$ cat config.mk
export PLATFORM = ihp-sg13g2
export DESIGN_NAME = counter_monitor
export DESIGN_NICKNAME = d
export VERILOG_FILES = /design/src/rtl/counter_monitor_pkg.sv /design/src/rtl/counter_monitor_sat_counter.sv /design/src/rtl/counter_monitor.sv
export SDC_FILE = /design/constraint.sdc
export NUM_CORES = 1
export LEC_CHECK = 0
export ABC_AREA = 1
export BUFFER_PORTS_ARGS = -buffer_cell sg13g2_buf_4
export CAP_MARGIN = 20
export CORE_ASPECT_RATIO = 0.75
export CORE_MARGIN = 24
export CORE_UTILIZATION = 50
export CTS_CLUSTER_DIAMETER = 150
export DETAILED_ROUTE_END_ITERATION = 8
export HOLD_SLACK_MARGIN = 0.12
export PLACE_DENSITY = 0.73
export SLEW_MARGIN = 20
export SYNTH_ARGS = -nofsm -noshare
export SYNTH_HDL_FRONTEND = slang
export SYNTH_SLANG_ARGS = --single-unit
$ cat constraint.sdc
create_clock -name clk -period 2.35 [get_ports clk]
set_input_delay 0.705 -clock clk [delete_from_list [all_inputs] [get_ports clk]]
set_output_delay 0.705 -clock clk [all_outputs]
set_load 0.02 [all_outputs]
$ cat src/rtl/counter_monitor_pkg.sv
// Shared types and helpers for counter_monitor: FSM state encoding,
// expected-count prediction and saturating increment.
package counter_monitor_pkg;

  typedef enum logic [1:0] {
    ACQUIRE = 2'd0,
    TRACK   = 2'd1,
    FAULT   = 2'd2
  } state_t;

  // All-ones mask for a field of the given width (1..32).
  function automatic logic [31:0] width_mask(input int width);
    return (width >= 32) ? 32'hFFFF_FFFF : ((32'd1 << width) - 32'd1);
  endfunction

  // Value the upstream counter should present one cycle after prev_cnt/prev_en.
  function automatic logic [31:0] next_expected(input logic [31:0] prev_cnt,
                                                input logic        prev_en,
                                                input int          width);
    logic [31:0] nxt;
    nxt = prev_en ? (prev_cnt + 32'd1) : prev_cnt;
    return nxt & width_mask(width);
  endfunction

  // Increment that sticks at all-ones instead of rolling over.
  function automatic logic [31:0] sat_inc(input logic [31:0] value,
                                          input int          width);
    return (value == width_mask(width)) ? value : (value + 32'd1);
  endfunction

endpackage

$ cat src/rtl/counter_monitor_sat_counter.sv
// Saturating statistic counter with synchronous clear.
module sat_counter
  import counter_monitor_pkg::*;
#(
  parameter int W = 8
) (
  input  logic         clk,
  input  logic         reset,
  input  logic         inc,
  input  logic         clr,
  output logic [W-1:0] q
);

  logic [W-1:0] q_next;

  assign q_next = W'(sat_inc(32'(q), W));

  always_ff @(posedge clk) begin
    if (!reset) begin
      q <= '0;
    end else if (clr) begin
      q <= '0;
    end else if (inc) begin
      q <= q_next;
    end
  end

endmodule

$ cat src/rtl/counter_monitor.sv
// Cycle-accurate checker for an enable-driven up counter: predicts each sample,
// flags deviations, counts wraps and errors, latches a fault on repeated errors.
module counter_monitor
  import counter_monitor_pkg::*;
#(
  parameter int WIDTH     = 4,
  parameter int STAT_W    = 8,
  parameter int ERR_LIMIT = 3
) (
  input  logic              clk,
  input  logic              reset,
  input  logic              enable,
  input  logic [WIDTH-1:0]  cnt,
  input  logic              clear,
  output logic              wrap,
  output logic              mismatch,
  output logic [STAT_W-1:0] wrap_cnt,
  output logic [STAT_W-1:0] err_cnt,
  output logic              fault,
  output logic              locked
);

  state_t           state;
  logic [WIDTH-1:0] prev_cnt;
  logic             prev_en;
  logic [3:0]       run;

  logic [WIDTH-1:0] expected;
  logic [3:0]       run_inc;
  logic             cnt_mismatch;
  logic             wrap_hit;
  logic             track_active;
  logic             err_inc;
  logic             wrap_inc;

  assign expected     = WIDTH'(next_expected(32'(prev_cnt), prev_en, WIDTH));
  assign run_inc      = run + 4'd1;
  assign cnt_mismatch = (cnt != expected);
  assign wrap_hit     = prev_en && (prev_cnt == '1) && (cnt == '0);
  // clear overrides any compare result taken on the same edge
  assign track_active = (state == TRACK) && !clear;
  assign err_inc      = track_active && cnt_mismatch;
  assign wrap_inc     = track_active && !cnt_mismatch && wrap_hit;

  always_ff @(posedge clk) begin
    if (!reset) begin
      state    <= ACQUIRE;
      prev_cnt <= '0;
      prev_en  <= 1'b0;
      run      <= 4'd0;
      wrap     <= 1'b0;
      mismatch <= 1'b0;
      fault    <= 1'b0;
      locked   <= 1'b0;
    end else begin
      prev_cnt <= cnt;
      prev_en  <= enable;
      wrap     <= 1'b0;
      mismatch <= 1'b0;
      if (clear) begin
        state  <= ACQUIRE;
        run    <= 4'd0;
        fault  <= 1'b0;
        locked <= 1'b0;
      end else begin
        case (state)
          ACQUIRE: begin
            state  <= TRACK;
            locked <= 1'b1;
          end
          TRACK: begin
            if (cnt_mismatch) begin
              mismatch <= 1'b1;
              run      <= run_inc;
              if (run_inc == 4'(ERR_LIMIT)) begin
                state  <= FAULT;
                fault  <= 1'b1;
                locked <= 1'b0;
              end
            end else begin
              run  <= 4'd0;
              wrap <= wrap_hit;
            end
          end
          FAULT: begin
            fault  <= 1'b1;
            locked <= 1'b0;
          end
          default: begin
            state  <= ACQUIRE;
            locked <= 1'b0;
          end
        endcase
      end
    end
  end

  sat_counter #(.W(STAT_W)) u_wrap_cnt (
    .clk   (clk),
    .reset (reset),
    .inc   (wrap_inc),
    .clr   (clear),
    .q     (wrap_cnt)
  );

  sat_counter #(.W(STAT_W)) u_err_cnt (
    .clk   (clk),
    .reset (reset),
    .inc   (err_inc),
    .clr   (clear),
    .q     (err_cnt)
  );

endmodule

# Word-level counts from Yosys, hierarchy flattened
# Cells that the tools add are included.
# op_classes
addsub,4
eq_ne,9
mux,12
bitwise,5
reduce_logical,19
# op_table
op,count
$add 8x1->8 const B,2
$eq 8x8->1 const B,2
$add 4x1->4 const B,2
$mux 4,2
$logic_and 1x1->1,6
$pmux 2 s3,1
$reduce_and 2->1,3
$reduce_and 3->1,2
$mux 1,5
$not 1->1,5
$eq 4x2->1 const B,1
$eq 4x4->1 const B,1
$logic_not 4->1,1
$mux 2,2
$ne 4x4->1,1
$pmux 1 s2,2
$reduce_or 4->1,1
$reduce_or 3->1,1
$eq 2x1->1 const B,1
$eq 2x2->1 const B,1
$logic_not 1->1,2
$logic_not 2->1,1
$ne 2x1->1 const B,1
$ne 2x2->1 const B,1
2 further kinds,2
# totals
reg_bits,31
input_bits,8
wordCells,59

# Logic depth before layout (Yosys ltp)
# Gate-level depths: netlist of the first run.
# logic_depth
depth_word,7
mapped_depth,13

# Hierarchy
# From an unflattened synthesis of the first run, not the netlist that was laid out.
# unflattened
cells_unflattened,206
hier_area_um2,2950.2
# by_module_without_submodules
module,n_inst,cells_per_inst,area_each_um2,seq_area_each_um2
sat_counter,2,55,791.1,391.9
counter_monitor,1,96,1368.1,734.8

# Least setup slack after synthesis of the first run
# Ideal clock, no wire load.
# synth_path
kind,in2reg
from,in cnt[1]
to,reg u_err_cnt.q[6]
setup_ns,0.121
arrival_ns,1.385
required_ns,2.229
setup_slack_ns,0.843
path_stages,11
n_path_buf,1
path_cell_list,xnor2_1 nand2_1 nand2_1 nand2_1 nand2_1 nor2_1 nand2_2 buf_4 nand3_1 nor3_1 nor2_1
# synth_via
elab_chain_len,3
# synth_lines
element,line,rtl
"start, declared",counter_monitor.sv:13,"input logic [WIDTH-1:0] cnt,"
$ne 4x4->1,counter_monitor.sv:38,assign cnt_mismatch = (cnt != expected);
$logic_and 1x1->1,counter_monitor.sv:42,assign err_inc = track_active && cnt_mismatch;
$reduce_and 2->1 (no source line),n/a,
"end signal, assigned",counter_monitor_sat_counter.sv:24,q <= q_next;
"end, declared",counter_monitor_sat_counter.sv:11,output logic [W-1:0] q
# No other way between the ends.
# A chain may end at the register's enable or synchronous reset.

# Worst setup path in the final report of the first run
# layout_path
from,in cnt[1]
to,reg u_err_cnt.q[3]
# Same word-level chain as after synthesis.

==> flow_summary.toml, run 1 <==
[setup_path]
cp-start-kind = "input port"
critPathKind = "in -> reg"
crit_path_start = "cnt[1]"
crit_required_ns = 2.44
arrival_ns = 1.71
crit_fanout = 8
rrSetupSlack_ns = 0.96
cp-end-kind = "flop"
timing.rr.end = "u_err_cnt.q[3]$_SDFFE_PP0P_"
cp-endpoint = "u_err_cnt.q[3]$_SDFFE_PP0P_"
r2r_start = "prev_cnt[0]$_SDFF_PN0_"
r2r_cells = 10

[clock_tree]
cts.sinks = 31
h-tree-depth = 3
numCtsBuffers = 9
holdBufCountCts = 0
cts_setup_buffers = 0
cts-resized-gates = 0
clkTransAtPathRegs_ns = 0.04
root_buffer = "buf_4"
cts_tree = "done"
insertion_delay_ns = 0.22
cts_buffer_depth = 2

[synth]
yosysUniqueCellTypes = 24
synth_top_area_cell = "dfrbpq_1"
ys_seq_area_share_pct = 51.7
synth_top_area_share_pct = 51.7
synth_area_leaders = "dfrbpq_1 52%, nand2_1 9.4%, a21oi_1 5.2%"
ys_seq_elements = 31
synth_area_sq_mm = 0.00294
yosys_warnings = 1
avgSynthCellArea_sq_um = 15.2
syn_inst = 194

[sta]
post-route-period-util_pct = 68.8
layout_min_cycle_time_ns = 1.62
slew_headroom_pct = 91.7
rsz0062_at_grt = "false"
max_freq_mhz = 618
fin_skew_ns = 0.00546
fanout_violations = 0
worst_pin_slew_ns = 0.207
setup_viol = 0
finalMaxSlewViolations = 0
hold_violations = 0
final.setup.tns_ns = 0

[layout]
fin_cells = 263
diodes = 0
fillCellCount = 271
mostFrequentLayoutCell = "nand2_1"
fin_nets = 272
area_growth_pct = 25.6
layout-drive-gt1-share_pct = 23.2
layout_common_cells = "38 x nand2_1, 36 x buf_4, 31 x dfrbpq_1, 31 x tiehi, 22 x inv_1"

[power]
leakage_uw = 0.122
ir_drop_uv = 2350
p_per_area_mw_per_mm2 = 281
power.total_uw = 1040

[floorplanning]
die_area_sq_mm = 0.0156
core_area_sq_mm = 0.00534
num_tap_cells = 0
initial_core_util_pct = 55.0
die_w_um = 137
fp.dieH_um = 114
placementRows = 16
io_pins = 28

[route]
vias_per_cell = 5.12
wirelength_um = 4990
ant_nets = 0
num_vias = 1346
wl_per_cell_um = 19.0
firstDrtPassIters = 4
drt_iter0_drc = 42
drc = 0

[place]
numPortBuffers = 27
place_congestion = 0.468
post-dp-hpwl_um = 4000
dpl.cell_count = 253

[global_routing]
grt_pass1_vias = 1375
busiest_layer = "Metal2"
use_metal2_pct = 12.5
use_metal3_pct = 7.59
grt_use_metal4_pct = 0
grt-ovfl-total = 0
grt_pass1_wl_um = 8240
grt_usage_pct = 4.88
antenna_found_initial = 0
grt_max_degree = 9

[hold_path]
hold_class = "reg -> reg"

[flow_run]
max-cap-violations = 0

[run_status]
status = "finished clean"
area by class of cell:
class / count / area [sq um] / share of cell area, %
Clock buffer: 9 / 131 / 3.54
Timing Repair Buffer: 31 / 421 / 11.4
Multi-Input combinational cell: 133 / 1230 / 33.3
Inverter: 27 / 161 / 4.37
Clock inverter: 1 / 5.44 / 0.147
Tie cell: 31 / 225 / 6.09
Sequential cell: 31 / 1520 / 41.1
worst min-delay path by stage:
stage,startpoint,endpoint,slack [ns],cells after the start
floorplan,run[1]$_SDFFE_PP0P_,run[1]$_SDFFE_PP0P_,0.30,2
global placement,u_wrap_cnt.q[6]$_SDFFE_PP0P_,u_wrap_cnt.q[6]$_SDFFE_PP0P_,0.30,2
detailed placement,u_wrap_cnt.q[6]$_SDFFE_PP0P_,u_wrap_cnt.q[6]$_SDFFE_PP0P_,0.30,2
CTS,u_wrap_cnt.q[3]$_SDFFE_PP0P_,u_wrap_cnt.q[3]$_SDFFE_PP0P_,0.32,2
global route,u_wrap_cnt.q[2]$_SDFFE_PP0P_,u_wrap_cnt.q[2]$_SDFFE_PP0P_,0.33,2
finish,u_wrap_cnt.q[3]$_SDFFE_PP0P_,u_wrap_cnt.q[3]$_SDFFE_PP0P_,0.31,2
power breakdown:
| group | switching [uW] | total (uW) | internal (uW) |
|---|---|---|---|
| clock network | 122 | 263 | 141 |
| logic | 30.6 | 48.5 | 17.9 |
| registers | 4.10 | 725 | 721 |
synth_stat cells, drive strengths merged:
library cell,n
a21oi,17
and2,1
buf,2
dfrbpq,31
inv,27
nand2,46
nand2b,3
nand3,5
nand3b,1
nand4,7
nor2,22
nor2b,5
nor3,12
o21ai,4
tiehi,1
xnor2,7
xor2,3
metrics by stage:
step	area (sq um)	hold WS, ns	setup slack (ns)	util [%]
after floorplan	3160	0.299	0.843	-
after global placement	3560	0.297	0.578	66.6
after detailed placement	3560	0.305	0.525	66.6
after CTS	3690	0.319	0.763	69.1
after global routing	3690	0.331	0.608	69.1
final	3690	0.314	0.733	69.1
worst max-delay path, cell delays in order:
cell	delay [ns]
buf_4	0.07
xnor2_1	0.09
nand2_1	0.08
nand2_1	0.04
nand2_1	0.05
nand2_1	0.04
nor2_1	0.04
nand2_2	0.06
buf_1	0.16
nand3_1	0.22
nand2_1	0.07
a21oi_1	0.07
flip-flops by register name, indices dropped and copies added, names as in the netlist:
register	flops
u_err_cnt.q	8
u_wrap_cnt.q	8
prev_cnt	4
run	4
state	2
fault	1
locked	1
mismatch	1
prev_en	1
wrap	1
routing by layer:
metal   share of wire, %  vias to the layer above  wire length (um)
Metal5                 0                        -                 0
Metal2                53                      566              2660
Metal3                44                       31              2170
Metal1                 -                      749                 -
Metal4               3.1                        0               155
kinds of logic after synthesis:
| logic type | Yosys count | synth area share (%) |
|---|---|---|
| AO/OA/AOI/OAI | 21 | 6.48 |
| other | 1 | 0.247 |
| buffers and inverters | 29 | 6.23 |
| flip-flops | 31 | 51.7 |
| AND/OR/NAND/NOR | 102 | 30.4 |
| XOR/XNOR | 10 | 4.94 |
Note: power is estimated with default switching activity, not from simulation.
==> inputs of run 2 (changes only) <==
==> constraint.sdc (replaced) <==
create_clock -name clk -period 1.5 [get_ports clk]
set_input_delay 0.45 -clock clk [delete_from_list [all_inputs] [get_ports clk]]
set_output_delay 0.45 -clock clk [all_outputs]
set_load 0.02 [all_outputs]
==> flow_summary.toml, run 2 (synthesis gave the netlist of run 1 again) <==
[run_status]
status = "finished clean"

[place]
numPortBuffers = 27
post-dp-hpwl_um = 4180
preCtsSetupSlack_ns = 0.0505
dpl.cell_count = 255
place_congestion = 0.468

[setup_path]
rrSetupSlack_ns = 0.18
arrival_ns = 1.41
path_cells = "nand2_2 -> nor2b_2 -> nand2_2 -> nor2b_2 -> nand2_1 -> nor2_2 -> nand2_2 -> nand3_1 -> nand2_1 -> a21oi_1"
crit_required_ns = 1.58
max_stage_delay_ns = 0.25
cp-end-kind = "flop"
critPathKind = "reg -> reg"
crit_top_cell = "nand2_2"
cp-start-kind = "flop"
crit_slowest_cell = "dfrbpq_1"
crit_fanout = 8

[flow_run]
max-cap-violations = 0

[clock_tree]
cts_buffer_depth = 2
cts_setup_buffers = 0
clkTransAtPathRegs_ns = 0.04
holdBufCountCts = 0
cts.sinks = 31
h-tree-depth = 3
numCtsBuffers = 9
cts_tree = "done"
insertion_delay_ns = 0.22
root_buffer = "buf_4"
cts-resized-gates = 0

[global_routing]
grt_usage_pct = 4.92
antenna_found_initial = 0
grt-ovfl-total = 0
grt_pass1_vias = 1420
grt_max_degree = 9
grt_pass1_wl_um = 8280

[route]
num_vias = 1331
ant_nets = 0
firstDrtPassIters = 4
vias_per_cell = 5.02
drt_iter0_drc = 88
drc = 0
wl_per_cell_um = 19.1
wirelength_um = 5070

[floorplanning]
die_w_um = 137
fp.dieH_um = 114
io_pins = 28
core_area_sq_mm = 0.00534
initial_core_util_pct = 55.0
placementRows = 16
num_tap_cells = 0
die_area_sq_mm = 0.0156

[layout]
fin_cells = 265
layout-drive-gt1-share_pct = 23.0
seq_area_sq_mm = 0.00152
fillCellCount = 269
layout_common_cells = "38 x nand2_1, 36 x buf_4, 31 x dfrbpq_1, 31 x tiehi, 22 x inv_1"
diodes = 0
fin_nets = 274
mostFrequentLayoutCell = "nand2_1"
multi_input_area_sq_mm = 0.00123
reg_top3 = "u_err_cnt.q: 8 flops, u_wrap_cnt.q: 8 flops"
area_growth_pct = 26.1

[sta]
max_freq_mhz = 756
slew_headroom_pct = 92.3
finalMaxSlewViolations = 0
fin_skew_ns = 0.00364
hold_violations = 0
final.setup.tns_ns = 0
rsz0062_at_grt = "false"
fanout_violations = 0
post-route-period-util_pct = 88.2
layout_min_cycle_time_ns = 1.32
worst_pin_slew_ns = 0.194
setup_slack_ns = 0.177
setup_viol = 0

[power]
p_per_area_mw_per_mm2 = 438
leakage_uw = 0.120
ir_drop_uv = 2990

[hold_path]
hold_class = "reg -> reg"
==> run 2: cell types whose count changed in the layout (fill, tap and decap cells not counted) <==
cell   delta
buf_1     +2
==> run 2: per-layer routing <==
layer	vias up	wire length (um)	GRT usage (%)
Metal4	0	93	0
Metal2	558	2790	12.1
Metal1	755	-	-
Metal5	-	0	0
Metal3	18	2190	8.08
==> run 2: report_power, final <==
| part | internal, uW | switching (uW) |
|---|---|---|
| Sequential | 1130 | 6.12 |
| Clock | 221 | 189 |
| Combinational | 29.1 | 49.6 |
==> run 2: final timing paths <==
check | startpoint | end | depth (start not counted)
setup reg to reg | u_err_cnt.q[0]$_SDFFE_PP0P_ | u_err_cnt.q[4]$_SDFFE_PP0P_ | 10
hold / removal | u_wrap_cnt.q[2]$_SDFFE_PP0P_ | u_wrap_cnt.q[2]$_SDFFE_PP0P_ | 2
setup / recovery | u_err_cnt.q[0]$_SDFFE_PP0P_ | u_err_cnt.q[4]$_SDFFE_PP0P_ | 10
hold reg to reg | u_wrap_cnt.q[2]$_SDFFE_PP0P_ | u_wrap_cnt.q[2]$_SDFFE_PP0P_ | 2
==> run 2: metrics by stage <==
stage / util [%] / hold WS (ns) / instance area (sq um) / total power (uW)
final: 69.4 / 0.309 / 3710 / 1620
after global routing: 69.4 / 0.330 / 3710 / 1680
after CTS: 69.4 / 0.311 / 3710 / 1630
after detailed placement: 66.8 / 0.300 / 3570 / 1230
after global placement: 66.8 / 0.297 / 3570 / 1220
after floorplan: - / 0.299 / 3160 / 1190
==> run 2: final cells by class <==
| type | instances | area share, % |
|---|---|---|
| clock buffers | 9 | 3.52 |
| clock inverters | 1 | 0.147 |
| inverters | 27 | 4.36 |
| multi-input cells | 133 | 33.2 |
| flip-flops and latches | 31 | 41.0 |
| tie cells | 31 | 6.07 |
| repair buffers | 33 | 11.7 |
==> run 2: critical path, delay by kind of cell (launching register included) <==
family	cells	cell delay [ns]
AND/OR/NAND/NOR	9	0.87
flip-flops	1	0.25
AO/OA/AOI/OAI	1	0.08
==> inputs of run 3 (changes only) <==
--- a/config.mk
+++ b/config.mk
@@ -10,11 +10,11 @@
 export CAP_MARGIN = 20
 export CORE_ASPECT_RATIO = 0.75
 export CORE_MARGIN = 24
-export CORE_UTILIZATION = 50
-export CTS_CLUSTER_DIAMETER = 150
+export CORE_UTILIZATION = 55
 export DETAILED_ROUTE_END_ITERATION = 8
 export HOLD_SLACK_MARGIN = 0.12
-export PLACE_DENSITY = 0.73
+export MAX_ROUTING_LAYER = Metal4
+export PLACE_DENSITY = 0.8
 export SLEW_MARGIN = 20
 export SYNTH_ARGS = -nofsm -noshare
 export SYNTH_HDL_FRONTEND = slang
==> flow_summary.toml, run 3 (synthesis gave the netlist of run 1 again) <==
[sta]
finalMaxSlewViolations = 0
worst_pin_slew_ns = 0.205
post-route-period-util_pct = 84.7
layout_min_cycle_time_ns = 1.27
final.setup.tns_ns = 0
fin_skew_ns = 0.00346
slew_headroom_pct = 91.8
max_freq_mhz = 787
setup_viol = 0
fanout_violations = 0
rsz0062_at_grt = "false"
hold_violations = 0

[route]
wirelength_um = 4530
drt_iter0_drc = 60
wl_per_cell_um = 17.2
ant_nets = 0
firstDrtPassIters = 4
vias_per_cell = 4.87
drc = 0
num_vias = 1282

[place]
post-dp-hpwl_um = 3710
place_congestion = 0.600
placed_area_sq_mm = 0.00356
numPortBuffers = 27

[floorplanning]
placementRows = 16
initial_core_util_pct = 57.9
num_tap_cells = 0
die_w_um = 132
core_area_sq_mm = 0.00508
io_pins = 28
die_area_sq_mm = 0.0147
fp.dieH_um = 111

[setup_path]
arrival_ns = 1.37
path_cells = "buf_4 -> xnor2_1 -> nand2_1 -> nand3_1 -> nand2_1 -> nor2_1 -> nand2_2 -> buf_1 -> nand4_1 -> nand2_1 -> nor2_1"
path_buf_inv = 2
critPathKind = "in -> reg"
cp-start-kind = "input port"
crit_slowest_cell = "buf_1"
r2r_start = "u_err_cnt.q[0]$_SDFFE_PP0P_"
rrSetupSlack_ns = 0.24
r2r_cells = 10
cp_top_family = "simple AND/OR/NAND/NOR gates"
crit_required_ns = 1.60
crit_fanout = 8
crit_top_cell = "nand2_1"
timing.rr.end = "u_err_cnt.q[5]$_SDFFE_PP0P_"
cp-end-kind = "flop"
max_stage_delay_ns = 0.16

[hold_path]
hold_class = "reg -> reg"
holdCritStartpoint = "u_wrap_cnt.q[2]$_SDFFE_PP0P_"
min_delay_path_depth = 2
holdPathEnd = "u_wrap_cnt.q[2]$_SDFFE_PP0P_"

[global_routing]
grt_pass1_vias = 1411
grt_pass1_wl_um = 7590
grt_max_degree = 9
grt_usage_pct = 6.44
grt-ovfl-total = 0
antenna_found_initial = 0

[clock_tree]
cts_setup_buffers = 0
cts-resized-gates = 0
root_buffer = "buf_4"
numCtsBuffers = 9
cts_buffer_depth = 2
cts_tree = "done"
h-tree-depth = 3
cts.sinks = 31
clkTransAtPathRegs_ns = 0.04
insertion_delay_ns = 0.21
holdBufCountCts = 0

[power]
leakage_uw = 0.104
netSwitchingPower_uw = 235
power.share.clock_pct = 24.9
pwr-share-seq_pct = 70.4
p_per_area_mw_per_mm2 = 437
swShare_pct = 14.5
ir_drop_uv = 2530
power_frac_comb_pct = 4.7
p_int_uw = 1380

[layout]
area_growth_pct = 25.6
reg_top3 = "u_err_cnt.q: 8 flops, u_wrap_cnt.q: 8 flops"
fillCellCount = 253
layout_common_cells = "38 x nand2_1, 36 x buf_4, 31 x dfrbpq_1, 31 x tiehi, 22 x inv_1"
fin_nets = 272
final_cell_area_sq_mm = 0.00369
mostFrequentLayoutCell = "nand2_1"
diodes = 0
layout-drive-gt1-share_pct = 23.2

[flow_run]
max-cap-violations = 0

[run_status]
status = "finished clean"
-- run 3: cell count changes in the layout (fill, tap and decap cells not counted), sizes merged --
cell,previous run,this run
buf,42,40
-- run 3: worst min-delay path: stages (launching register included) --
cell      delay [ns]
dfrbpq_1        0.18
inv_2           0.04
a21oi_1         0.05
-- run 3: per-layer routing --
layer   global-route usage [%]  wire (um)  vias to the layer above
Metal5                       -          0                        -
Metal4                       0         93                        0
Metal3                    7.49       2010                       17
Metal2                    11.5       2430                      515
Metal1                       -          -                      750
-- run 3: metrics by stage --
| step | hold slack [ns] | cells | total power (uW) | util, % | setup WS [ns] |
|---|---|---|---|---|---|
| 6_report | 0.310 | 263 | 1610 | 72.7 | 0.229 |
| 5_1_grt | 0.331 | 263 | 1670 | 72.7 | 0.0779 |
| 4_1_cts | 0.312 | 263 | 1620 | 72.7 | 0.220 |
| 3_5_place_dp | 0.301 | 253 | 1220 | 70.0 | 0.00619 |
| 3_3_place_gp | 0.301 | 253 | 1220 | 70.0 | 0.0758 |
| 2_1_floorplan | 0.299 | 224 | 1190 | - | 0.248 |
-- run 3: final cells by class --
class / instances / area, sq um / area share [%]
multi-input cells: 133 / 1230 / 33.3
flip-flops and latches: 31 / 1520 / 41.1
tie cells: 31 / 225 / 6.09
clock buffers: 9 / 131 / 3.54
repair buffers: 31 / 421 / 11.4
clock inverters: 1 / 5.44 / 0.147
inverters: 27 / 161 / 4.37
-- run 3: worst max path at each step --
stage                                              to                        start  cells past startpoint
final                     u_err_cnt.q[0]$_SDFFE_PP0P_                       cnt[1]                     11
after global routing      u_err_cnt.q[1]$_SDFFE_PP0P_       prev_cnt[0]$_SDFF_PN0_                     10
after detailed placement  u_err_cnt.q[0]$_SDFFE_PP0P_                       cnt[1]                     11
after CTS                 u_err_cnt.q[5]$_SDFFE_PP0P_  u_err_cnt.q[0]$_SDFFE_PP0P_                     10
after global placement    u_err_cnt.q[0]$_SDFFE_PP0P_                       cnt[1]                     12
after floorplan           u_err_cnt.q[6]$_SDFFE_PP0P_                       cnt[1]                     11
-- run 3: power by group through the flow --
stage                     clock network, uW  logic, uW  registers, uW
final                                   401       76.3           1140
after global routing                    448       87.5           1140
after CTS                               411       76.1           1140
after detailed placement                  0       75.7           1150
after global placement                    0       74.1           1150
after floorplan                           0       47.0           1150
